**src/rtl/tx_jogada_serial_if.sv**
```systemverilog
// Bundle of the move/result inputs and UART status outputs that pass between
// the game control unit (master) and the serial record transmitter (slave).
interface tx_jogada_serial_if;
  logic       partida;
  logic [3:0] macro;
  logic [3:0] micro;
  logic [1:0] jogador;
  logic [1:0] resultado;
  logic       saida_serial;
  logic       ocupado;
  logic       pronto;
  logic [2:0] db_estado;

  modport master (
    output partida, macro, micro, jogador, resultado,
    input  saida_serial, ocupado, pronto, db_estado
  );

  modport slave (
    input  partida, macro, micro, jogador, resultado,
    output saida_serial, ocupado, pronto, db_estado
  );
endinterface

```
**src/rtl/tx_jogada_serial.sv**
```systemverilog
// Serial record transmitter for the game datapath.
// On a start request it latches the last move and the game result, then sends a
// 5-character ASCII record (macro, micro, player, result, LF) over a UART line,
// LSB first. Default framing is 8N1; defining PARIDADE_EN inserts an even parity
// bit between D7 and the stop bit (8E1).
module tx_jogada_serial #(
  parameter int CICLOS_POR_BIT = 434,
  parameter int LARGURA_CNT    = 16
) (
  input  logic             clock,
  input  logic             reset,
  tx_jogada_serial_if.slave bus
);

`ifdef PARIDADE_EN
  localparam int NBITS = 11;
`else
  localparam int NBITS = 10;
`endif

  typedef enum logic [2:0] {
    INICIAL   = 3'd0,
    PREPARA   = 3'd1,
    TRANSMITE = 3'd2,
    PROXIMO   = 3'd3,
    FINAL     = 3'd4
  } estado_t;

  estado_t                estado_q, estado_d;
  logic [3:0]             macro_r, micro_r;
  logic [1:0]             jogador_r, resultado_r;
  logic [2:0]             indice;
  logic [LARGURA_CNT-1:0] cnt_baud;
  logic [3:0]             cnt_bit;
  logic [NBITS-1:0]       quadro;
  logic [NBITS-1:0]       quadro_novo;
  logic [7:0]             caractere;
  logic                   saida_r, ocupado_r, pronto_r;
  logic                   fim_bit, ultimo_bit;

  // Addresses above 9 have no decimal digit, so they are shown as '?'.
  function automatic logic [7:0] ascii_endereco(input logic [3:0] a);
    if (a > 4'd9) return 8'h3F;
    else          return 8'h30 + {4'h0, a};
  endfunction

  assign fim_bit    = (cnt_baud == LARGURA_CNT'(CICLOS_POR_BIT - 1));
  assign ultimo_bit = (cnt_bit == 4'(NBITS - 1));

  // Select the record character addressed by the current index.
  always_comb begin
    // NOTE: every signal written here gets a default first, so no path leaves it
    // unassigned and no latch is inferred.
    caractere = 8'h0A;
    case (indice)
      3'd0: caractere = ascii_endereco(macro_r);
      3'd1: caractere = ascii_endereco(micro_r);
      3'd2: begin
        case (jogador_r)
          2'b01:   caractere = 8'h58;
          2'b10:   caractere = 8'h4F;
          default: caractere = 8'h2D;
        endcase
      end
      3'd3:    caractere = 8'h30 + {6'h0, resultado_r};
      default: caractere = 8'h0A;
    endcase
  end

  // Build the UART frame, start bit in bit 0 so it leaves the shifter first.
  always_comb begin
`ifdef PARIDADE_EN
    quadro_novo = {1'b1, ^caractere, caractere, 1'b0};
`else
    quadro_novo = {1'b1, caractere, 1'b0};
`endif
  end

  // State register.
  always_ff @(posedge clock) begin
    // NOTE: sequential state uses non-blocking assignments so every register
    // samples the pre-edge values, independent of statement order.
    if (reset) estado_q <= INICIAL;
    else       estado_q <= estado_d;
  end

  // Next-state decode; unused codes fall back to INICIAL.
  always_comb begin
    estado_d = estado_q;
    case (estado_q)
      INICIAL:   if (bus.partida) estado_d = PREPARA;
      PREPARA:   estado_d = TRANSMITE;
      TRANSMITE: if (fim_bit && ultimo_bit) estado_d = PROXIMO;
      PROXIMO:   estado_d = (indice == 3'd4) ? FINAL : PREPARA;
      FINAL:     estado_d = INICIAL;
      default:   estado_d = INICIAL;
    endcase
  end

  // Datapath: input latch, character index, baud/bit counters, shifter and
  // registered outputs.
  always_ff @(posedge clock) begin
    if (reset) begin
      macro_r     <= '0;
      micro_r     <= '0;
      jogador_r   <= '0;
      resultado_r <= '0;
      indice      <= '0;
      cnt_baud    <= '0;
      cnt_bit     <= '0;
      quadro      <= '1;
      saida_r     <= 1'b1;
      ocupado_r   <= 1'b0;
      pronto_r    <= 1'b0;
    end else begin
      // Line only follows the shifter while transmitting; it idles high otherwise.
      saida_r   <= (estado_q == TRANSMITE) ? quadro[0] : 1'b1;
      ocupado_r <= (estado_d != INICIAL) && (estado_d != FINAL);
      pronto_r  <= (estado_q == FINAL);

      case (estado_q)
        INICIAL: begin
          if (bus.partida) begin
            macro_r     <= bus.macro;
            micro_r     <= bus.micro;
            jogador_r   <= bus.jogador;
            resultado_r <= bus.resultado;
            indice      <= 3'd0;
          end
        end
        PREPARA: begin
          quadro   <= quadro_novo;
          cnt_baud <= '0;
          cnt_bit  <= '0;
        end
        TRANSMITE: begin
          if (fim_bit) begin
            cnt_baud <= '0;
            cnt_bit  <= cnt_bit + 4'd1;
            quadro   <= {1'b1, quadro[NBITS-1:1]};
          end else begin
            cnt_baud <= cnt_baud + LARGURA_CNT'(1);
          end
        end
        PROXIMO: begin
          if (indice != 3'd4) indice <= indice + 3'd1;
        end
        default: ;
      endcase
    end
  end

  assign bus.saida_serial = saida_r;
  assign bus.ocupado      = ocupado_r;
  assign bus.pronto       = pronto_r;
  assign bus.db_estado    = estado_q;

endmodule
```
**src/flat_wrapper.sv**
```systemverilog
// flat-port wrapper written by rule: the top's interface ports become plain ports
module tx_jogada_serial_flat 
#(
  parameter int CICLOS_POR_BIT = 434,
  parameter int LARGURA_CNT    = 16
)
  (clock, reset, bus_partida, bus_macro, bus_micro, bus_jogador, bus_resultado, bus_saida_serial, bus_ocupado, bus_pronto, bus_db_estado);
  tx_jogada_serial_if bus_i ();
  input  logic clock;
  input  logic reset;
  input wire logic [$bits(bus_i.partida)-1:0] bus_partida;
  input wire logic [$bits(bus_i.macro)-1:0] bus_macro;
  input wire logic [$bits(bus_i.micro)-1:0] bus_micro;
  input wire logic [$bits(bus_i.jogador)-1:0] bus_jogador;
  input wire logic [$bits(bus_i.resultado)-1:0] bus_resultado;
  output wire logic [$bits(bus_i.saida_serial)-1:0] bus_saida_serial;
  output wire logic [$bits(bus_i.ocupado)-1:0] bus_ocupado;
  output wire logic [$bits(bus_i.pronto)-1:0] bus_pronto;
  output wire logic [$bits(bus_i.db_estado)-1:0] bus_db_estado;
  assign bus_i.partida = bus_partida;
  assign bus_i.macro = bus_macro;
  assign bus_i.micro = bus_micro;
  assign bus_i.jogador = bus_jogador;
  assign bus_i.resultado = bus_resultado;
  assign bus_saida_serial = bus_i.saida_serial;
  assign bus_ocupado = bus_i.ocupado;
  assign bus_pronto = bus_i.pronto;
  assign bus_db_estado = bus_i.db_estado;
  tx_jogada_serial #(.CICLOS_POR_BIT(CICLOS_POR_BIT), .LARGURA_CNT(LARGURA_CNT)) u_core (.clock(clock), .reset(reset), .bus(bus_i));
endmodule
```
**config.mk**
```make
export PLATFORM = ihp-sg13g2
export DESIGN_NAME = tx_jogada_serial_flat
export DESIGN_NICKNAME = d
export VERILOG_FILES = /design/src/rtl/tx_jogada_serial_if.sv /design/src/rtl/tx_jogada_serial.sv /design/src/flat_wrapper.sv
export SDC_FILE = /design/constraint.sdc
export NUM_CORES = 1
export LEC_CHECK = 0
export BUFFER_PORTS_ARGS = -buffer_cell sg13g2_buf_2
export CORE_ASPECT_RATIO = 1.25
export CORE_MARGIN = 20
export CORE_UTILIZATION = 47
export CTS_BUF_LIST = sg13g2_buf_8
export DETAILED_ROUTE_END_ITERATION = 7
export MAX_ROUTING_LAYER = Metal4
export PLACE_DENSITY = 0.66
export SYNTH_ARGS = -nofsm -noshare
export SYNTH_HDL_FRONTEND = slang
export SYNTH_SLANG_ARGS = --single-unit
```
**constraint.sdc**
```tcl
create_clock -name clock -period 4 [get_ports clock]
set_clock_uncertainty 0.05 [all_clocks]
set_input_delay 0.4 -clock clock [delete_from_list [all_inputs] [get_ports clock]]
set_output_delay 0.4 -clock clock [all_outputs]
set_load 0.02 [all_outputs]
```
==> impl_metrics.json <==
{
  "metal4_length_um": 192,
  "dpl.hpwl_um": 6698,
  "cts.path.max_buffers": 2,
  "pwr_density_cell_nw_per_um2": 196.1,
  "cp_max_fo": 8,
  "numCtsBuffers": 9,
  "clkSlewWorstSetupHoldPaths_ns": 0.03,
  "clock-sinks": 50,
  "drv_slew": 0,
  "r2r_cells": 5,
  "tapCellCount": 0,
  "start_kind": "flop",
  "rsz0062_at_grt": "false",
  "yosysWarnings": 1,
  "stdcell_count": 397,
  "crit_required_ns": 4.00,
  "grtUsageTotal_pct": 8.613,
  "remaining_drc_errors": 0,
  "core_um2": 9945,
  "netlist_area_um2": 4890,
  "rr_endpoint": "u_core.quadro[1]",
  "metal3_length_um": 3269,
  "wirelength_um": 8667,
  "cp-end-kind": "flop",
  "rrSetupSlack_ns": 2.36,
  "gp_congestion": 0.6027,
  "final-hold-violation-count": 0,
  "antenna_found_initial": 0,
  "viasPerCell": 5.950,
  "seq_area_frac_synth_pct": 50.09,
  "min_path_type": "reg2reg",
  "synth_seq_cells": 50,
  "grt_pass1_vias": 2358,
  "grt-ovfl-total": 0,
  "cp.arrival_ns": 1.64,
  "grt_max_degree": 9,
  "dr_total_vias": 2362,
  "die_y_um": 154.0,
  "cts_htree_levels": 3,
  "holdPathStages": 2,
  "synth.distinct_cells": 30,
  "antennaDiodeCount": 0,
  "die_w_um": 131.2,
  "wl_metal2_um": 5206,
  "ys.flop_type": "dfrbpq_1",
  "wl_per_cell_um": 21.83,
  "min_from": "u_core.resultado_r[0]",
  "clock-root-buffer": "buf_8",
  "min_period_ns": 1.643,
  "fin_crit_sh_pct": 41.07,
  "area_growth_pct": 15.99,
  "cts_setup_buffers": 0,
  "numPortBuffers": 20,
  "setup-violations-final": 0,
  "cts_tree": "done",
  "ant_nets": 0,
  "drive_gt1_share_pct": 8.564,
  "ctsHoldBuffers": 0,
  "dieArea_um2": 20210,
  "r2r_start": "u_core.cnt_baud[7]",
  "grt_pass1_wl_um": 14210,
  "drtIter0Drc": 134,
  "initial_utilization_pct": 49.17,
  "pin_count": 21,
  "fanout_violations": 0,
  "drv_cap": 0,
  "slew-limit-headroom_pct": 74.82,
  "fin_setup_tns_ns": 0,
  "rows": 29,
  "nets": 408,
  "avgSynthCellArea_um2": 15.62,
  "fmax_ghz": 0.6088,
  "dp_cells": 382,
  "max-vdd-ir-drop_mv": 1.404,
  "worstSetupPathType": "reg2reg",
  "clock_latency_ns": 0.17,
  "synthCells": 313,
  "dr.pass1.iters": 5,
  "top_layer": "Metal4",
  "holdPathEnd": "u_core.resultado_r[0]",
  "cts_resized": 0,
  "tightestPinTransition_ns": 0.6314,
  "p_leak_uw": 0.2826,
  "status": "complete, no violations"
}
-- kinds of logic after synthesis --
| logic type | Yosys count | synth area share, % |
|---|---|---|
| other | 1 | 0.1484 |
| buffers and inverters | 26 | 3.414 |
| flip-flops | 50 | 50.09 |
| AND/OR/NAND/NOR | 152 | 28.61 |
| XOR/XNOR | 10 | 2.969 |
| AO/OA/AOI/OAI | 74 | 14.77 |
-- flip-flops by register name, indices dropped and copies added (netlist names) --
name	flops
u_core.cnt_baud	16
u_core.resultado_r	2
u_core.bus.pronto	1
u_core.micro_r	4
u_core.jogador_r	2
u_core.quadro	9
u_core.macro_r	4
u_core.cnt_bit	4
u_core.bus.saida_serial	1
u_core.indice	3
u_core.bus.ocupado	1
u_core.bus.db_estado	3
-- worst max-delay path: stages, from the launching register on --
cell	delay [ns]
dfrbpq_1	0.21
nand4_1	0.31
nor4_2	0.37
a21oi_2	0.28
or4_1	0.25
nand3_1	0.05
-- power breakdown --
part           internal (uW)  switching, uW
combinational           36.1           67.4
sequential               700           11.0
clock                    170            127
-- worst max-delay path by stage --
| stage | cells past startpoint | start | slack [ns] | endpoint |
|---|---|---|---|---|
| floorplan | 5 | u_core.cnt_baud[7] | 2.70 | u_core.cnt_bit[3] |
| global placement | 5 | u_core.cnt_baud[7] | 2.38 | u_core.quadro[1] |
| detailed placement | 5 | u_core.cnt_baud[7] | 2.37 | u_core.quadro[1] |
| CTS | 5 | u_core.cnt_baud[7] | 2.36 | u_core.quadro[1] |
| global route | 5 | u_core.cnt_baud[4] | 2.17 | u_core.quadro[1] |
| finish | 5 | u_core.cnt_baud[7] | 2.36 | u_core.quadro[1] |
-- through the flow --
step           instance area, um^2  hold slack (ns)  utilization, %  setup slack, ns  total power (uW)
6_report                      5672           0.2509           57.03            2.357              1112
3_5_place_dp                  5427           0.2450           54.57            2.374             819.4
4_1_cts                       5672           0.2546           57.03            2.360              1120
2_1_floorplan                 5245           0.2140               -            2.695             788.1
5_1_grt                       5672           0.2719           57.03            2.172              1153
3_3_place_gp                  5427           0.2390           54.57            2.383             818.8
-- layer usage --
layer	global-route usage, %	up-vias
Metal1	-	1261
Metal2	17.79	1052
Metal3	8.197	49
Metal4	0	0
Metal5	-	-
-- synth_stat cells (2+ instances only) --
library cell   n  area share (%)
a21o_1         5             1.3
a21oi_1       35             6.5
a221oi_1       4             1.2
a22oi_1        3            0.67
and2_1         2            0.37
and3_1         3            0.78
and4_1         3            0.89
buf_1         14             2.1
dfrbpq_1      50              50
inv_1         12             1.3
nand2_1       40             5.9
nand2b_1       6             1.1
nand3_1       20             3.7
nand3b_1       3            0.78
nand4_1        9             2.0
nor2_1        23             3.4
nor2b_1        6             1.1
nor3_1        13             2.4
nor4_1         9             2.0
nor4_2         2            0.89
o21ai_1       26             4.8
or2_1          4            0.74
or3_1          5             1.3
or4_1          2            0.59
xnor2_1        5             1.5
xor2_1         5             1.5
-- cell type report --
class / count / area [um^2]
fillers: 584 / 4273
flip-flops and latches: 50 / 2449
multi-input cells: 236 / 2266
tie cells: 50 / 362.9
repair buffers: 34 / 283.0
clock buffers: 9 / 212.3
inverters: 12 / 65.32
clock inverters: 6 / 32.66
-- cells in the final DEF (no fill, tap or decap), types with 13 or more instances in the layout --
cell / instances
buf_1: 14
a21oi_1: 35
tiehi: 50
buf_2: 20
nand2_1: 40
o21ai_1: 26
inv_1: 18
dfrbpq_1: 50
nand3_1: 20
nor2_1: 23
nor3_1: 13
Power figures use the tool's default switching activity.
